[src/rtl/ex_stage_pipe.sv]
// Registered execute stage: ALU, branch target and write-back index behind valid/ready handshakes.
// Define EX_MUL_EN to add the iterative shift-add multiplier (funct 011000, XLEN-cycle latency).
module ex_stage_pipe #(
    parameter int XLEN       = 32,
    parameter int REG_ADDR_W = 5
) (
    input  logic                  clk,
    input  logic                  reset,
    input  logic                  flush,
    input  logic                  in_valid,
    output logic                  in_ready,
    input  logic [XLEN-1:0]       pc_plus4,
    input  logic [XLEN-1:0]       read_data1,
    input  logic [XLEN-1:0]       read_data2,
    input  logic [XLEN-1:0]       sign_extended,
    input  logic [REG_ADDR_W-1:0] rt,
    input  logic [REG_ADDR_W-1:0] rd,
    input  logic                  RegDst,
    input  logic                  ALUSrc,
    input  logic [1:0]            ALUOp,
    input  logic [5:0]            funct,
    output logic                  out_valid,
    input  logic                  out_ready,
    output logic [XLEN-1:0]       alu_result,
    output logic                  zero,
    output logic [XLEN-1:0]       branch_addr,
    output logic [REG_ADDR_W-1:0] reg_dst,
    output logic                  busy
);

    logic [XLEN-1:0]       op_b;
    logic [XLEN-1:0]       alu_comb;
    logic [XLEN-1:0]       branch_comb;
    logic [REG_ADDR_W-1:0] dst_comb;
    logic                  out_free;
    logic                  accept;

    assign op_b        = ALUSrc ? sign_extended : read_data2;
    assign branch_comb = pc_plus4 + (sign_extended << 2);
    assign dst_comb    = RegDst ? rd : rt;
    assign out_free    = !out_valid || out_ready;
    assign accept      = in_valid && in_ready;

`ifdef EX_MUL_EN
    // IDLE: accepting ops | MUL: shift-add running, cnt = steps left after this one
    typedef enum logic {IDLE, MUL} state_t;
    localparam int CNT_W = $clog2(XLEN);

    state_t          state;
    logic [CNT_W-1:0] cnt;
    logic [XLEN-1:0] mcand;
    logic [XLEN-1:0] mplier;
    logic [XLEN-1:0] acc;
    logic [XLEN-1:0] acc_next;
    logic            busy_q;
    logic            is_mult;

    assign acc_next = acc + (mplier[0] ? mcand : '0);
    assign in_ready = (state == IDLE) && out_free && !flush;
    assign busy     = busy_q;
`else
    assign in_ready = out_free && !flush;
    assign busy     = 1'b0;
`endif

    always_comb begin
        alu_comb = '0;
`ifdef EX_MUL_EN
        is_mult = 1'b0;
`endif
        case (ALUOp)
            2'b00: alu_comb = read_data1 + op_b;
            2'b01: alu_comb = read_data1 - op_b;
            2'b11: alu_comb = read_data1 | op_b;
            default: begin
                case (funct)
                    6'b100000: alu_comb = read_data1 + op_b;
                    6'b100010: alu_comb = read_data1 - op_b;
                    6'b100100: alu_comb = read_data1 & op_b;
                    6'b100101: alu_comb = read_data1 | op_b;
                    6'b100111: alu_comb = ~(read_data1 | op_b);
                    6'b101010: alu_comb = {{(XLEN-1){1'b0}}, ($signed(read_data1) < $signed(op_b))};
`ifdef EX_MUL_EN
                    6'b011000: is_mult = 1'b1;
`endif
                    default:   alu_comb = '0;
                endcase
            end
        endcase
    end

    always_ff @(posedge clk or posedge reset) begin
        if (reset) begin
            out_valid   <= 1'b0;
            alu_result  <= '0;
            zero        <= 1'b0;
            branch_addr <= '0;
            reg_dst     <= '0;
`ifdef EX_MUL_EN
            state  <= IDLE;
            busy_q <= 1'b0;
            cnt    <= '0;
            mcand  <= '0;
            mplier <= '0;
            acc    <= '0;
`endif
        end else if (flush) begin
            out_valid <= 1'b0;
`ifdef EX_MUL_EN
            state  <= IDLE;
            busy_q <= 1'b0;
`endif
        end else begin
            if (out_valid && out_ready)
                out_valid <= 1'b0;
            if (accept) begin
                branch_addr <= branch_comb;
                reg_dst     <= dst_comb;
`ifdef EX_MUL_EN
                if (is_mult) begin
                    mcand  <= read_data1;
                    mplier <= op_b;
                    acc    <= '0;
                    cnt    <= CNT_W'(XLEN - 1);
                    state  <= MUL;
                    busy_q <= 1'b1;
                end else
`endif
                begin
                    alu_result <= alu_comb;
                    zero       <= (alu_comb == '0);
                    out_valid  <= 1'b1;
                end
            end
`ifdef EX_MUL_EN
            // Last step folds its partial product straight into the output register
            if (state == MUL) begin
                if (cnt == '0) begin
                    alu_result <= acc_next;
                    zero       <= (acc_next == '0);
                    out_valid  <= 1'b1;
                    state      <= IDLE;
                    busy_q     <= 1'b0;
                end else begin
                    acc    <= acc_next;
                    mcand  <= mcand << 1;
                    mplier <= mplier >> 1;
                    cnt    <= cnt - 1'b1;
                end
            end
`endif
        end
    end

endmodule

[config.mk]
export PLATFORM = asap7
export DESIGN_NAME = ex_stage_pipe
export DESIGN_NICKNAME = d
export VERILOG_FILES = /design/src/rtl/ex_stage_pipe.sv
export SDC_FILE = /design/constraint.sdc
export NUM_CORES = 1
export LEC_CHECK = 0
export BUFFER_PORTS_ARGS = -buffer_cell BUFx4_ASAP7_75t_R
export CORE_UTILIZATION = 30
export CORNER = WC
export DETAILED_ROUTE_END_ITERATION = 12
export PLACE_DENSITY = 0.6
export SYNTH_ARGS = -nofsm -noshare
export SYNTH_HDL_FRONTEND = slang
export SYNTH_SLANG_ARGS = --single-unit
[constraint.sdc]
# times in ps, capacitances in fF
create_clock -name clk -period 1040 [get_ports clk]
set_clock_uncertainty 15 [all_clocks]
set_input_delay 208 -clock clk [delete_from_list [all_inputs] [get_ports clk]]
set_output_delay 208 -clock clk [all_outputs]
set_load 1 [all_outputs]
[asap7_excerpts/config.mk]
# Excerpt of asap7/config.mk
# The design's config.mk overrides what is set with ?=.
export DONT_USE_CELLS          = *x1p*_ASAP7* *xp*_ASAP7*
export DONT_USE_CELLS          += SDF* ICG*
export IO_PLACER_H             ?= M4
export IO_PLACER_V             ?= M5
export MIN_ROUTING_LAYER       ?= M2
export MIN_CLK_ROUTING_LAYER   ?= M4
export MAX_ROUTING_LAYER       ?= M7
[asap7_excerpts/tech.lef]
# Excerpt of asap7/lef/asap7_tech_1x_201209.lef
LAYER M1
  TYPE ROUTING ;
  DIRECTION VERTICAL ;
  PITCH 0.036 ;
  WIDTH 0.018 ;
END M1
LAYER M2
  TYPE ROUTING ;
  DIRECTION HORIZONTAL ;
  WIDTH 0.018 ;
  PITCH 0.045 0.036 ;
END M2
LAYER M3
  TYPE ROUTING ;
  DIRECTION VERTICAL ;
  PITCH 0.036 ;
  WIDTH 0.018 ;
END M3
LAYER M4
  TYPE ROUTING ;
  DIRECTION HORIZONTAL ;
  PITCH 0.048 ;
  WIDTH 0.024 ;
END M4
LAYER M5
  TYPE ROUTING ;
  DIRECTION VERTICAL ;
  PITCH 0.048 ;
  WIDTH 0.024 ;
END M5
LAYER M6
  TYPE ROUTING ;
  DIRECTION HORIZONTAL ;
  PITCH 0.064 ;
  WIDTH 0.032 ;
END M6
LAYER M7
  TYPE ROUTING ;
  DIRECTION VERTICAL ;
  PITCH 0.064 ;
  WIDTH 0.032 ;
  TYPE ROUTING ;
  DIRECTION VERTICAL ;
END M7
# Excerpt of asap7/lef/asap7sc7p5t_28_R_1x_220121a.lef
SITE asap7sc7p5t
  CLASS CORE ;
  SIZE 0.054 BY 0.270 ;
END asap7sc7p5t
[asap7_excerpts/setRC.tcl]
# Excerpt of asap7/setRC.tcl
# Resistance in kohm and capacitance in fF, per um of wire. Final timing uses extracted values instead.
set_layer_rc -layer M2 -resistance 4.62311E-02 -capacitance 1.84542E-01
set_layer_rc -layer M3 -resistance 3.63251E-02 -capacitance 1.53955E-01
set_layer_rc -layer M4 -resistance 2.03083E-02 -capacitance 1.89434E-01
set_layer_rc -layer M5 -resistance 1.93005E-02 -capacitance 1.71593E-01
set_layer_rc -layer M6 -resistance 1.18619E-02 -capacitance 1.76146E-01
set_layer_rc -layer M7 -resistance 1.25311E-02 -capacitance 1.47030E-01
set_wire_rc -signal -resistance 3.23151E-02 -capacitance 1.73323E-01
set_wire_rc -clock -resistance 5.13971E-02 -capacitance 1.44549E-01
[asap7_excerpts/cells.lib]
/* Excerpt of the cell library that the flow read, with its values unchanged. Cells: for some kinds
   of gate, the type with the most total area after synthesis of run 1. It also covers part of the
   worst setup path after layout of run 1. Some of that path's arcs have their delay table, with
   only the index points near the path's slews and loads. Of an arc's conditions, only those that
   set its delay on the path are kept. All files have the units and conditions of the first.
   Everything else is left out. */
/* asap7/lib/NLDM/asap7sc7p5t_AO_RVT_SS_nldm_211120.lib.gz */
library (asap7sc7p5t_AO_RVT_SS_nldm_211120) {
  delay_model : table_lookup;
  capacitive_load_unit (1,ff);
  leakage_power_unit : "1pW";
  time_unit : "1ps";
  voltage_unit : "1V";
  input_threshold_pct_fall : 50;
  input_threshold_pct_rise : 50;
  nom_temperature : 100;
  nom_voltage : 0.63;
  output_threshold_pct_fall : 50;
  output_threshold_pct_rise : 50;
  slew_lower_threshold_pct_fall : 10;
  slew_lower_threshold_pct_rise : 10;
  slew_upper_threshold_pct_fall : 90;
  slew_upper_threshold_pct_rise : 90;
  operating_conditions (PVT_0P63V_100C) {
    process : 1;
    temperature : 100;
    voltage : 0.63;
  }
  lu_table_template (delay_template_7x7_x1) {
    variable_1 : input_net_transition;
    variable_2 : total_output_net_capacitance;
  }
  cell (AO21x1_ASAP7_75t_R) {
    area : 0.08748;
    leakage_power () {
      value : 1595.57;
    }
    pin (Y) {
      direction : output;
      function : "(A1 * A2) + (B)";
    }
    pin (A1) {
      direction : input;
      capacitance : 0.514506;
      rise_capacitance : 0.514506;
      fall_capacitance : 0.50706;
    }
    pin (A2) {
      direction : input;
      capacitance : 0.528252;
      rise_capacitance : 0.528014;
      fall_capacitance : 0.528252;
    }
    pin (B) {
      direction : input;
      capacitance : 0.529141;
      rise_capacitance : 0.525341;
      fall_capacitance : 0.529141;
    }
  }
  cell (AO221x1_ASAP7_75t_R) {
    area : 0.1458;
    pin (Y) {
      direction : output;
      function : "(A1 * A2) + (B1 * B2) + (C)";
      timing () {
        related_pin : "C";
        timing_sense : positive_unate;
        timing_type : combinational;
        when : "(A1 * !A2 * B1 * !B2)";
        cell_fall (delay_template_7x7_x1) {
          index_1 ("10, 20, 40");
          index_2 ("1.44, 2.88, 5.76");
          values ( \
            "51.2952, 60.3548, 75.8818", \
            "53.4969, 62.5718, 78.1235", \
            "57.9364, 67.005, 82.5627" \
          );
        }
      }
    }
    pin (A1) {
      direction : input;
      capacitance : 0.437155;
      rise_capacitance : 0.434319;
      fall_capacitance : 0.437155;
    }
    pin (A2) {
      direction : input;
      capacitance : 0.404668;
      rise_capacitance : 0.403759;
      fall_capacitance : 0.404668;
    }
    pin (B1) {
      direction : input;
      capacitance : 0.483656;
      rise_capacitance : 0.483545;
      fall_capacitance : 0.483656;
    }
    pin (B2) {
      direction : input;
      capacitance : 0.451061;
      rise_capacitance : 0.451061;
      fall_capacitance : 0.44697;
    }
    pin (C) {
      direction : input;
      capacitance : 0.447895;
      rise_capacitance : 0.443705;
      fall_capacitance : 0.447895;
    }
  }
}
/* asap7/lib/NLDM/asap7sc7p5t_INVBUF_RVT_SS_nldm_220122.lib.gz */
library (asap7sc7p5t_INVBUF_RVT_SS_nldm_211120) {
  lu_table_template (delay_template_7x7_x1) {
    variable_1 : input_net_transition;
    variable_2 : total_output_net_capacitance;
  }
  cell (BUFx4_ASAP7_75t_R) {
    area : 0.10206;
    pin (Y) {
      direction : output;
      function : "A";
      timing () {
        related_pin : "A";
        timing_sense : positive_unate;
        timing_type : combinational;
        cell_fall (delay_template_7x7_x1) {
          index_1 ("5, 10");
          index_2 ("2.88, 5.76, 11.52");
          values ( \
            "39.754, 45.3062, 54.242", \
            "41.3493, 46.899, 55.8737" \
          );
        }
      }
    }
    pin (A) {
      direction : input;
      capacitance : 0.511385;
      rise_capacitance : 0.511385;
      fall_capacitance : 0.510635;
    }
  }
}
/* asap7/lib/NLDM/asap7sc7p5t_OA_RVT_SS_nldm_211120.lib.gz */
library (asap7sc7p5t_OA_RVT_SS_nldm_211120) {
  lu_table_template (delay_template_7x7_x1) {
    variable_1 : input_net_transition;
    variable_2 : total_output_net_capacitance;
  }
  cell (OA21x2_ASAP7_75t_R) {
    area : 0.10206;
    pin (Y) {
      direction : output;
      function : "(A1 * B) + (A2 * B)";
      timing () {
        related_pin : "B";
        timing_sense : positive_unate;
        timing_type : combinational;
        when : "(A1 * !A2)";
        cell_rise (delay_template_7x7_x1) {
          index_1 ("40, 80");
          index_2 ("1.44, 2.88, 5.76");
          values ( \
            "40.1875, 45.9779, 56.11", \
            "48.4416, 54.4008, 64.7197" \
          );
        }
      }
    }
    pin (A1) {
      direction : input;
      capacitance : 0.513005;
      rise_capacitance : 0.508331;
      fall_capacitance : 0.513005;
    }
    pin (A2) {
      direction : input;
      capacitance : 0.542924;
      rise_capacitance : 0.542924;
      fall_capacitance : 0.542145;
    }
    pin (B) {
      direction : input;
      capacitance : 0.531608;
      rise_capacitance : 0.531608;
      fall_capacitance : 0.525547;
    }
  }
}
/* asap7/lib/NLDM/asap7sc7p5t_SEQ_RVT_SS_nldm_220123.lib */
library (asap7sc7p5t_SEQ_RVT_SS_nldm_220123) {
  cell (DFFASRHQNx1_ASAP7_75t_R) {
    area : 0.37908;
    leakage_power () {
      value : 4004.39;
    }
    pin (QN) {
      direction : output;
      function : "IQN";
    }
    pin (CLK) {
      direction : input;
      capacitance : 0.433982;
      rise_capacitance : 0.433982;
      fall_capacitance : 0.433396;
    }
    pin (D) {
      direction : input;
      capacitance : 0.527811;
      rise_capacitance : 0.527811;
      fall_capacitance : 0.521693;
    }
    pin (RESETN) {
      direction : input;
      capacitance : 0.704025;
      rise_capacitance : 0.704025;
      fall_capacitance : 0.701066;
    }
    pin (SETN) {
      direction : input;
      capacitance : 1.02641;
      rise_capacitance : 1.02641;
      fall_capacitance : 1.0259;
    }
    ff (IQN,IQNN) {
      clear : "!SETN";
      clocked_on : "CLK";
      next_state : "!D";
      preset : "!RESETN";
    }
  }
}
/* asap7/lib/NLDM/asap7sc7p5t_SIMPLE_RVT_SS_nldm_211120.lib.gz */
library (asap7sc7p5t_SIMPLE_RVT_SS_nldm_211120) {
  lu_table_template (delay_template_7x7_x1) {
    variable_1 : input_net_transition;
    variable_2 : total_output_net_capacitance;
  }
  cell (AND2x2_ASAP7_75t_R) {
    area : 0.08748;
    leakage_power () {
      value : 2258.46;
    }
    pin (Y) {
      direction : output;
      function : "(A * B)";
    }
    pin (A) {
      direction : input;
      capacitance : 0.447496;
      rise_capacitance : 0.447496;
      fall_capacitance : 0.437154;
    }
    pin (B) {
      direction : input;
      capacitance : 0.490388;
      rise_capacitance : 0.489888;
      fall_capacitance : 0.490388;
    }
  }
  cell (AND4x1_ASAP7_75t_R) {
    area : 0.10206;
    pin (Y) {
      direction : output;
      function : "(A * B * C * D)";
      timing () {
        related_pin : "C";
        timing_sense : positive_unate;
        timing_type : combinational;
        cell_rise (delay_template_7x7_x1) {
          index_1 ("10, 20, 40");
          index_2 ("0.72, 1.44");
          values ( \
            "43.8731, 50.4085", \
            "45.9436, 52.4657", \
            "49.8562, 56.3401" \
          );
        }
      }
    }
    pin (A) {
      direction : input;
      capacitance : 0.553061;
      rise_capacitance : 0.552403;
      fall_capacitance : 0.553061;
    }
    pin (B) {
      direction : input;
      capacitance : 0.510941;
      rise_capacitance : 0.510941;
      fall_capacitance : 0.502132;
    }
    pin (C) {
      direction : input;
      capacitance : 0.507309;
      rise_capacitance : 0.507309;
      fall_capacitance : 0.496968;
    }
    pin (D) {
      direction : input;
      capacitance : 0.526481;
      rise_capacitance : 0.526481;
      fall_capacitance : 0.514802;
    }
  }
  cell (OR3x1_ASAP7_75t_R) {
    area : 0.08748;
    pin (Y) {
      direction : output;
      function : "(A) + (B) + (C)";
      timing () {
        related_pin : "B";
        timing_sense : positive_unate;
        timing_type : combinational;
        cell_fall (delay_template_7x7_x1) {
          index_1 ("10, 20");
          index_2 ("0.72, 1.44");
          values ( \
            "43.5176, 49.032", \
            "45.6194, 51.1394" \
          );
        }
      }
    }
    pin (A) {
      direction : input;
      capacitance : 0.549179;
      rise_capacitance : 0.549179;
      fall_capacitance : 0.548439;
    }
    pin (B) {
      direction : input;
      capacitance : 0.510903;
      rise_capacitance : 0.504309;
      fall_capacitance : 0.510903;
    }
    pin (C) {
      direction : input;
      capacitance : 0.511424;
      rise_capacitance : 0.50249;
      fall_capacitance : 0.511424;
    }
  }
  cell (XNOR2x2_ASAP7_75t_R) {
    area : 0.16038;
    leakage_power () {
      value : 3279.96;
    }
    pin (Y) {
      direction : output;
      function : "(A * B) + (!A * !B)";
    }
    pin (A) {
      direction : input;
      capacitance : 0.902191;
      rise_capacitance : 0.901377;
      fall_capacitance : 0.902191;
    }
    pin (B) {
      direction : input;
      capacitance : 0.858791;
      rise_capacitance : 0.858791;
      fall_capacitance : 0.773648;
    }
  }
}
[The excerpt's cells in the synthesized netlist of run 1]
Cells by type
  DFFASRHQNx1: count 71, total area 26.915 µm²
  AND2x2: count 170, total area 14.872 µm²
  XNOR2x2: count 92, total area 14.755 µm²
  AO21x1: count 144, total area 12.597 µm²
  OA21x2: count 102, total area 10.410 µm²
  AO221x1: count 46, total area 6.707 µm²
  OR3x1: count 41, total area 3.587 µm²
  AND4x1: count 25, total area 2.552 µm²
  types not in the excerpt (39): count 792, total area 81.750 µm²
  all cells: count 1483, total area 174.144 µm²

[Worst setup path after layout of run 1, arc by arc]
Loads are pin plus wire capacitance. Wire resistance can move a delay away from a plain table lookup.
Start of the path
  path kind: input to register
  arrival at the input port: 208.0 ps
Arcs
  BUFx4: pins A -> Y, edges fall -> fall, input wire delay 0.0 ps, slew at the input 0.1 ps, fanout 6, load 9.09 fF, cell delay 48.1 ps, output arrival 256.1 ps
  BUFx5: pins A -> Y, edges fall -> fall, input wire delay 0.4 ps, slew at the input 38.1 ps, fanout 52, load 48.15 fF, cell delay 80.7 ps, output arrival 337.3 ps
  NAND2x1: pins B -> Y, edges fall -> rise, input wire delay 28.8 ps, slew at the input 147.6 ps, fanout 3, load 2.31 fF, cell delay 61.5 ps, output arrival 427.6 ps
  OA21x2: pins B -> Y, edges rise -> rise, input wire delay 0.1 ps, slew at the input 72.7 ps, fanout 2, load 2.14 fF, cell delay 49.8 ps, output arrival 477.5 ps
  XNOR2x2: pins B -> Y, edges rise -> fall, input wire delay 0.1 ps, slew at the input 28.8 ps, fanout 4, load 2.91 fF, cell delay 63.9 ps, output arrival 541.5 ps
  AND5x1: pins B -> Y, edges fall -> fall, input wire delay 0.4 ps, slew at the input 26.6 ps, fanout 1, load 0.63 fF, cell delay 37.0 ps, output arrival 579.0 ps
  OR3x1: pins B -> Y, edges fall -> fall, input wire delay 0.0 ps, slew at the input 13.1 ps, fanout 1, load 0.81 fF, cell delay 44.8 ps, output arrival 623.8 ps
  AO221x1: pins C -> Y, edges fall -> fall, input wire delay 0.1 ps, slew at the input 19.5 ps, fanout 2, load 2.13 fF, cell delay 57.6 ps, output arrival 681.5 ps
  AO221x1: pins B1 -> Y, edges fall -> fall, input wire delay 0.4 ps, slew at the input 34.0 ps, fanout 2, load 2.12 fF, cell delay 58.2 ps, output arrival 740.0 ps
  XNOR2x2: pins B -> Y, edges fall -> fall, input wire delay 0.3 ps, slew at the input 33.8 ps, fanout 1, load 0.85 fF, cell delay 44.3 ps, output arrival 784.7 ps
  AOI221x1: pins A2 -> Y, edges fall -> rise, input wire delay 0.1 ps, slew at the input 15.7 ps, fanout 2, load 1.57 fF, cell delay 32.0 ps, output arrival 816.8 ps
  AND5x1: pins A -> Y, edges rise -> rise, input wire delay 0.3 ps, slew at the input 61.2 ps, fanout 1, load 1.08 fF, cell delay 67.6 ps, output arrival 884.6 ps
  AND5x2: pins E -> Y, edges rise -> rise, input wire delay 0.1 ps, slew at the input 30.2 ps, fanout 1, load 1.35 fF, cell delay 63.5 ps, output arrival 948.2 ps
  AND4x1: pins C -> Y, edges rise -> rise, input wire delay 0.2 ps, slew at the input 25.5 ps, fanout 1, load 0.43 fF, cell delay 44.4 ps, output arrival 992.7 ps
  AO32x1: pins A2 -> Y, edges rise -> rise, input wire delay 0.0 ps, slew at the input 19.5 ps, fanout 1, load 0.57 fF, cell delay 35.2 ps, output arrival 1027.9 ps
End of the path
  arrival time: 1028.0 ps
  required time: 1073.0 ps
  path slack: 45.0 ps

==> reports/metrics.csv, run 1 <==
stage,metric,value,unit
timing,WHS,67.5,ps
die,Die H,26.1,um
yosys,synth warn,1,
power_and_ir_drop,Comb pwr share,64.0,%
placed_design,Inst Count DP,1975,
min_path,worst hold-check path type,flop to flop,
global_routing,first-pass GRT wire length,8160,um
run,maxcap violations,0,
clock_network,CTS Buf Count,9,
clock_network,"Clk pin slew, worst setup/hold paths",23,ps
worst_setup_path,CP cell instances,BUFx4 > BUFx5 > NAND2x1 > OA21x2 > XNOR2x2 > AND5x1 > OR3x1 > AO221x1 > AO221x1 > XNOR2x2 > AOI221x1 > AND5x1 > AND5x2 > AND4x1 > AO32x1,
cells_and_area,# diodes,0,
timing,FMAX,1010,MHz
placed_design,DP Area,206,sq um
worst_setup_path,Setup CP Type,input port to flop,
status,status,completed,
drt,vias per cell,7.93,
power_and_ir_drop,Leak,2240,nW
placed_design,DP Worst Slack,-22.0,ps
die,Die Wd,26.1,um
clock_network,post-CTS setup buffers,0,
drt,routed via count,15800,
yosys,Post-Synthesis Cells,1483,
min_path,hold wc startpoint,reg_dst[4],
timing,min cycle time layout,995,ps
power_and_ir_drop,PD cells,1860,nW/um^2
cells_and_area,fin area,209,sq um
power_and_ir_drop,Int Pwr,0.000245,W
global_routing,all-layer global routing usage,9.72,%
worst_setup_path,cells on worst reg2reg path,12,
drt,antenna-violating nets left,0,
global_routing,vias in the first global route,13900,
die,starting density of the core,30.5,%
yosys,Synth Register Bits,71,
power_and_ir_drop,Flop pwr share,20.6,%
drt,WL M3,2660,um
yosys,synthesized area,174,sq um
power_and_ir_drop,clock network power share,15.5,%
drt,wire length on M2,2070,um
clock_network,H-tree depth,3,
drt,DRC Markers,0,
worst_setup_path,Reg2Reg Launch Point,out_valid,
power_and_ir_drop,Net Switching,0.000141,W
timing,Setup WS post-layout,45.0,ps
yosys,Synth Flop Type,DFFASRHQNx1,
power_and_ir_drop,switch share,36.3,%
power_and_ir_drop,Peak VDD IR,0.000814,V
yosys,library cells used by synthesis,47,
drt,total iterations of the first detailed-routing run,4,
die,die area,681,sq um
min_path,hold endpoint,reg_dst[4],
clock_network,worst skew pair latency,79,ps
power_and_ir_drop,Tot Pwr,0.000388,W
worst_setup_path,slowest cell delay on critical path,81,ps
timing,setup violators final,0,
worst_setup_path,family with the most delay on the worst path,simple AND/OR/NAND/NOR gates,
timing,period utilization,95.7,%
worst_setup_path,"Arr. time, crit path",1028,ps
global_routing,largest net degree at the start of global routing,53,
placed_design,PortBufs,224,
yosys,Synth async-reset ratio,100,%
drt,Post-Route WL,5620,um
cells_and_area,Layout Cells excl Fill,1991,
drt,wire length per cell,2.82,um
drt,iteration-0 DRC count of the detailed router,366,
clock_network,CTS sink cnt,71,
worst_setup_path,crit end category,flop,
cells_and_area,fill count,2853,
worst_setup_path,CP Max Fanout,52,
die,row count,88,
clock_network,clock tree buffer depth,2,
cells_and_area,area added between synthesis and finish,20.0,%
placed_design,placer's final routability congestion estimate,0.613,
clock_network,# hold bufs at CTS,0,
drt,DR WL M4,618,um
die,Core Box Area,571,sq um
global_routing,gr ovfl total,0,
worst_setup_path,crit path launch type,input port,
cells_and_area,NumNets Final,1966,
min_path,WHS Path Cells,1,
timing,Max Slew Vio Count,0,
yosys,Post-Synthesis Mean Instance Area,0.117,sq um
clock_network,root buf cell,BUFx8,
worst_setup_path,CP required,1073,ps
yosys,"Seq/Total Area, Yosys",15.5,%
die,Ports,226,
placed_design,DP HPWL,4660,um
worst_setup_path,worst path bufs/invs,2,
worst_setup_path,reg2reg end,zero,
clock_network,CTS tree,built,
timing,measured slew at the worst slew-check pin,210,ps
worst_setup_path,"reg-to-reg slack, setup",405,ps
timing,RSZ-0062 raised after global routing,no,
clock_network,# resized after CTS,0,
timing,Hold Fails Final Rpt,0,
worst_setup_path,master of the slowest instance on the critical path,BUFx5,
cells_and_area,layout cell share with drive strength beyond 1,53.1,%
timing,Max transition margin,34.2,%
==> metal layers <==
metal,vias up,global-route usage (%)
M1,5786,-
M2,8733,21.7
M3,1079,19.5
M4,181,3.34
M5,4,2.84
M6,2,0
M7,-,0
==> flip-flops by register name, summed over array words and instances (netlist names) <==
name         flops
out_valid        1
branch_addr     32
reg_dst          5
alu_result      32
zero             1
==> area by class of cell <==
class                           instances  area (sq um)  share of cell area (%)
Multi-Input combinational cell       1175           133                    63.8
Clock buffer                           15          2.45                    1.17
Tie cell                               72          3.15                    1.51
Sequential cell                        71          26.9                    12.9
Tap cell                              176          5.13                    2.46
Inverter                              146          6.55                    3.13
Clock inverter                          1         0.102                  0.0489
Timing Repair Buffer                  335          31.3                    15.0
==> worst register-to-register path: cells and delay by family (launching register included) <==
family / cells / stage delay, ps
AND/OR/NAND/NOR: 9 / 378
flip-flops: 1 / 93
AO/OA/AOI/OAI: 3 / 120
==> cells in the final DEF (no fill, tap or decap), drive strengths merged, types with 25 or more instances in the layout <==
cell | Yosys | final
AO221 | 47 | 47
OA21 | 102 | 102
AO21 | 145 | 145
BUF | 89 | 350
AND3 | 42 | 42
AND4 | 25 | 25
XOR2 | 52 | 52
INV | 146 | 147
MAJ | 88 | 88
TIEHI | 1 | 71
OAI21 | 27 | 27
XNOR2 | 99 | 99
DFFASRHQN | 71 | 71
AOI21 | 36 | 36
NOR2 | 51 | 51
OA211 | 48 | 48
AND2 | 170 | 170
OR3 | 41 | 41
NAND2 | 80 | 80
==> stage by stage <==
step	util, %	TNS, ps
after global placement	36.1	-18.4
after global routing	36.6	0
after floorplan	-	0
final	36.6	0
after CTS	36.6	0
after detailed placement	36.1	-22.0
==> kinds of logic after synthesis <==
kind of cell / Yosys count / share of synthesized area, %
other: 2 / 0.0502
AOI/OAI and AO/OA: 472 / 31.4
DFF: 71 / 15.5
and+or+nand+nor: 461 / 24.1
buffers and inverters: 235 / 8.00
adders and majority gates: 91 / 6.98
xor gates and xnor gates: 151 / 14.0
==> worst max-delay path by stage <==
stage                     startpoint   end  slack (ps)  depth (start not counted)
after detailed placement      ALUSrc  zero         -22                         15
final                         ALUSrc  zero          45                         15
after floorplan               ALUSrc  zero           3                         20
after global placement        ALUSrc  zero         -18                         15
after CTS                     ALUSrc  zero          67                         15
after global routing          ALUSrc  zero          31                         15
==> cells in the mapped netlist, types with 3 or more instances <==
library cell | number | share of area (%)
AND2x2 | 170 | 8.5
AO21x1 | 144 | 7.2
INVx1 | 144 | 3.6
OA21x2 | 102 | 6.0
XNOR2x2 | 92 | 8.5
MAJx2 | 88 | 6.6
BUFx2 | 76 | 3.2
NAND2x1 | 74 | 3.7
DFFASRHQNx1 | 71 | 15
XOR2x2 | 52 | 4.8
NOR2x1 | 51 | 2.6
OA211x2 | 48 | 3.2
AO221x1 | 46 | 3.9
AND3x1 | 42 | 2.1
OR3x1 | 41 | 2.1
AOI21x1 | 36 | 2.4
OAI21x1 | 27 | 1.8
AND4x1 | 25 | 1.5
OR2x2 | 23 | 1.2
AO32x1 | 16 | 1.1
AO31x2 | 15 | 2.0
OR4x1 | 14 | 0.82
AOI221x1 | 12 | 1.4
AND5x1 | 8 | 0.54
AOI211x1 | 7 | 0.70
XNOR2x1 | 7 | 0.70
NAND2x2 | 6 | 0.50
AO22x1 | 5 | 0.38
AOI22x1 | 5 | 0.42
BUFx3 | 5 | 0.25
BUFx6f | 4 | 0.33
BUFx12f | 3 | 0.45
FAx1 | 3 | 0.35
NAND3x1 | 3 | 0.28
OA222x2 | 3 | 0.30
OR5x1 | 3 | 0.20
==> power by group through the flow <==
stage	clock network (W)	registers, W	logic (W)
final	0.0000601	0.0000799	0.000248
after global routing	0.0000633	0.0000805	0.000259
after CTS	0.0000609	0.0000799	0.000248
after detailed placement	0	0.0000812	0.000247
after global placement	0	0.0000811	0.000247
after floorplan	0	0.0000809	0.000176
(Power assumes the default switching activity.)
==> run 2: changes to the inputs <==
--- a/config.mk
+++ b/config.mk
@@ -11,2 +11,3 @@
 export DETAILED_ROUTE_END_ITERATION = 12
+export MAX_ROUTING_LAYER = M5
 export PLACE_DENSITY = 0.6
==> constraint.sdc (replaced) <==
# times in ps, capacitances in fF
create_clock -name clk -period 1040 [get_ports clk]
set_clock_uncertainty 15 [all_clocks]
set_input_delay 312 -clock clk [delete_from_list [all_inputs] [get_ports clk]]
set_output_delay 312 -clock clk [all_outputs]
set_load 1 [all_outputs]
==> reports/metrics.csv, run 2 (synthesis gave the netlist of run 1 again) <==
stage,metric,value,unit,change
timing,measured slew at the worst slew-check pin,202,ps,-8.14 ps
placed_design,PortBufs,224,,unchanged
cells_and_area,Final Util,39.1,%,+2.5 points
global_routing,vias in the first global route,14700,,+5.4%
clock_network,H-tree depth,3,,unchanged
worst_setup_path,CP cell instances,BUFx12f > BUFx12f > INVx8 > AO21x2 > NAND2x2 > INVx2 > FAx1 > AND2x2 > AO21x1 > AO32x1 > AO221x1 > AOI211x1 > AND3x1 > AND5x1 > AND4x1 > AND3x1 > AND5x2 > AND4x1 > AO32x1,,
die,row count,88,,unchanged
die,Ports,226,,unchanged
power_and_ir_drop,clock network power share,14.8,%,-0.7 points
clock_network,"Clk pin slew, worst setup/hold paths",25,ps,+2 ps
clock_network,clock tree buffer depth,2,,unchanged
power_and_ir_drop,switch share,36.1,%,-0.22 points
drt,DRC Markers,0,,unchanged
timing,min cycle time layout,1038,ps,+43.2 ps
timing,setup violators final,0,,unchanged
cells_and_area,Largest regs,"alu_result (32), branch_addr (32), reg_dst (5)",,
cells_and_area,"commonest non-fill, non-tap cells in the layout","BUFx2 (236), BUFx4 (222), AND2x2 (168), INVx1 (142), AO21x1 (142)",,
placed_design,placer's final routability congestion estimate,0.685,,+12%
status,status,completed,,
cells_and_area,area added between synthesis and finish,28.2,%,
cells_and_area,# diodes,0,,unchanged
drt,antenna-violating nets left,0,,unchanged
timing,Max transition margin,36.8,%,+2.5 points
worst_setup_path,"Arr. time, crit path",1073,ps,+45 ps
timing,setup_tns,0,ps,unchanged
cells_and_area,Multi-input gate area,133,sq um,+0.14%
placed_design,Inst Count DP,2142,,+8.5%
timing,Max Slew Vio Count,0,,unchanged
drt,wire length per cell,2.67,um,-5.4%
die,die area,681,sq um,unchanged
timing,Setup WS post-layout,1.80,ps,-43.2 ps
worst_setup_path,worst path bufs/invs,4,,+2
timing,FMAX,963,MHz,-4.2%
global_routing,gr ovfl total,0,,unchanged
power_and_ir_drop,Peak VDD IR,0.000686,V,-16%
worst_setup_path,Setup CP Type,input port to flop,,
cells_and_area,layout cell share with drive strength beyond 1,57.2,%,+4.1 points
clock_network,CTS Buf Count,9,,unchanged
drt,vias per cell,7.54,,-4.9%
worst_setup_path,crit end category,flop,,
global_routing,first-pass GRT wire length,8420,um,+3.2%
drt,total iterations of the first detailed-routing run,4,,unchanged
drt,routed via count,16300,,+3.3%
die,Die Wd,26.1,um,unchanged
cells_and_area,NumNets Final,2137,,+8.7%
power_and_ir_drop,Int Pwr,0.000258,W,+5.3%
global_routing,all-layer global routing usage,13.0,%,+3.3 points
cells_and_area,Seq. cell area,26.9,sq um,unchanged
worst_setup_path,CP Max Fanout,6,,-88%
timing,RSZ-0062 raised after global routing,yes,,
clock_network,CTS sink cnt,71,,unchanged
drt,Post-Route WL,5770,um,+2.7%
min_path,worst hold-check path type,flop to flop,,
worst_setup_path,"reg-to-reg slack, setup",403,ps,-3 ps
global_routing,largest net degree at the start of global routing,53,,unchanged
worst_setup_path,CP required,1075,ps,+2 ps
timing,Hold Fails Final Rpt,0,,unchanged
die,Die H,26.1,um,unchanged
worst_setup_path,crit path launch type,input port,,
clock_network,worst skew pair latency,80,ps,about the same
clock_network,root buf cell,BUFx8,,
power_and_ir_drop,Flop pwr share,19.7,%,-0.9 points
power_and_ir_drop,Leak,2490,nW,+11%
worst_setup_path,family with the most delay on the worst path,simple AND/OR/NAND/NOR gates,,
cells_and_area,fill count,2907,,+1.9%
placed_design,DP HPWL,4860,um,+4.3%
power_and_ir_drop,Net Switching,0.000147,W,+4.3%
die,starting density of the core,30.5,%,unchanged
worst_setup_path,master of the slowest instance on the critical path,FAx1,,
clock_network,CTS tree,built,,
die,Core Box Area,571,sq um,unchanged
timing,period utilization,99.8,%,+4.2 points
drt,iteration-0 DRC count of the detailed router,346,,-5.5%
cells_and_area,"commonest non-fill, non-tap cell in the layout",BUFx2,,
cells_and_area,Layout Cells excl Fill,2162,,+8.6%
power_and_ir_drop,PD cells,1820,nW/um^2,-1.8%
placed_design,DP Worst Slack,-111,ps,-88.8 ps
worst_setup_path,slowest cell delay on critical path,93,ps,+12 ps
timing,WHS,67.8,ps,+0.365 ps
power_and_ir_drop,Comb pwr share,65.5,%,+1.5 points
run,maxcap violations,0,,unchanged
run 2: cell count changes in the layout (fill, tap and decap cells not counted), sizes merged:
cell  before  now
BUF      350  519
INV      147  149
run 2: final timing paths:
kind                                 start            end  cells past startpoint
worst max-delay path                ALUSrc           zero                     19
worst min-delay path            reg_dst[3]     reg_dst[3]                      1
worst max register to register   out_valid           zero                     12
worst min register to register  reg_dst[3]     reg_dst[3]                      1
max in group asynchronous            reset  alu_result[5]                      3
min in group asynchronous            reset     reg_dst[0]                      2
run 2: layout make-up:
cell class | instances | share of cell area, %
clock inverter | 3 | 0.131
multi-input combinational | 1175 | 59.8
timing repair buffer | 506 | 20.4
sequential | 71 | 12.1
tap | 176 | 2.30
clock buffer | 13 | 1.02
inverter | 146 | 2.93
tie | 72 | 1.41
run 2: timing repair:
item	CTS	global route
resized for setup	5	8
setup buffers	3	2
pin swaps	10	13
hold buffers	0	0
setup endpoints to repair	3	4
endpoints found under the hold margin	0	0
run 2: per-stage QoR:
stage	cell area, sq um	total power, W
6_report	223	0.000407
5_1_grt	223	0.000422
4_1_cts	223	0.000407
3_5_place_dp	220	0.000346
3_3_place_gp	220	0.000345
2_1_floorplan	177	0.000257
run 2: power by group through the flow:
stage	sequential, W	combinational [W]	clock (W)
after detailed placement	0.0000814	0.000265	0
after CTS	0.0000802	0.000266	0.0000610
after floorplan	0.0000809	0.000176	0
after global routing	0.0000808	0.000278	0.0000636
final	0.0000801	0.000267	0.0000602
after global placement	0.0000812	0.000264	0
run 2: layer usage:
metal / share of wire (%) / track usage (%) / routed length [um]
M7: 0 / - / 0
M6: 0 / - / 0
M5: 3.9 / 2.20 / 224
M4: 9.7 / 3.10 / 562
M3: 49 / 20.9 / 2840
M2: 37 / 22.1 / 2150
run 2: worst reg2reg max path: stages (launching register included):
cell and delay, ps:
DFFASRHQNx1 94, NOR2x1 32, NOR2x1 33, NAND2x1 28, AO221x1 54, AOI211x1 28, AND3x1 44, AND5x1 54
AND4x1 44, AND3x1 47, AND5x2 55, AND4x1 45, AO32x1 36
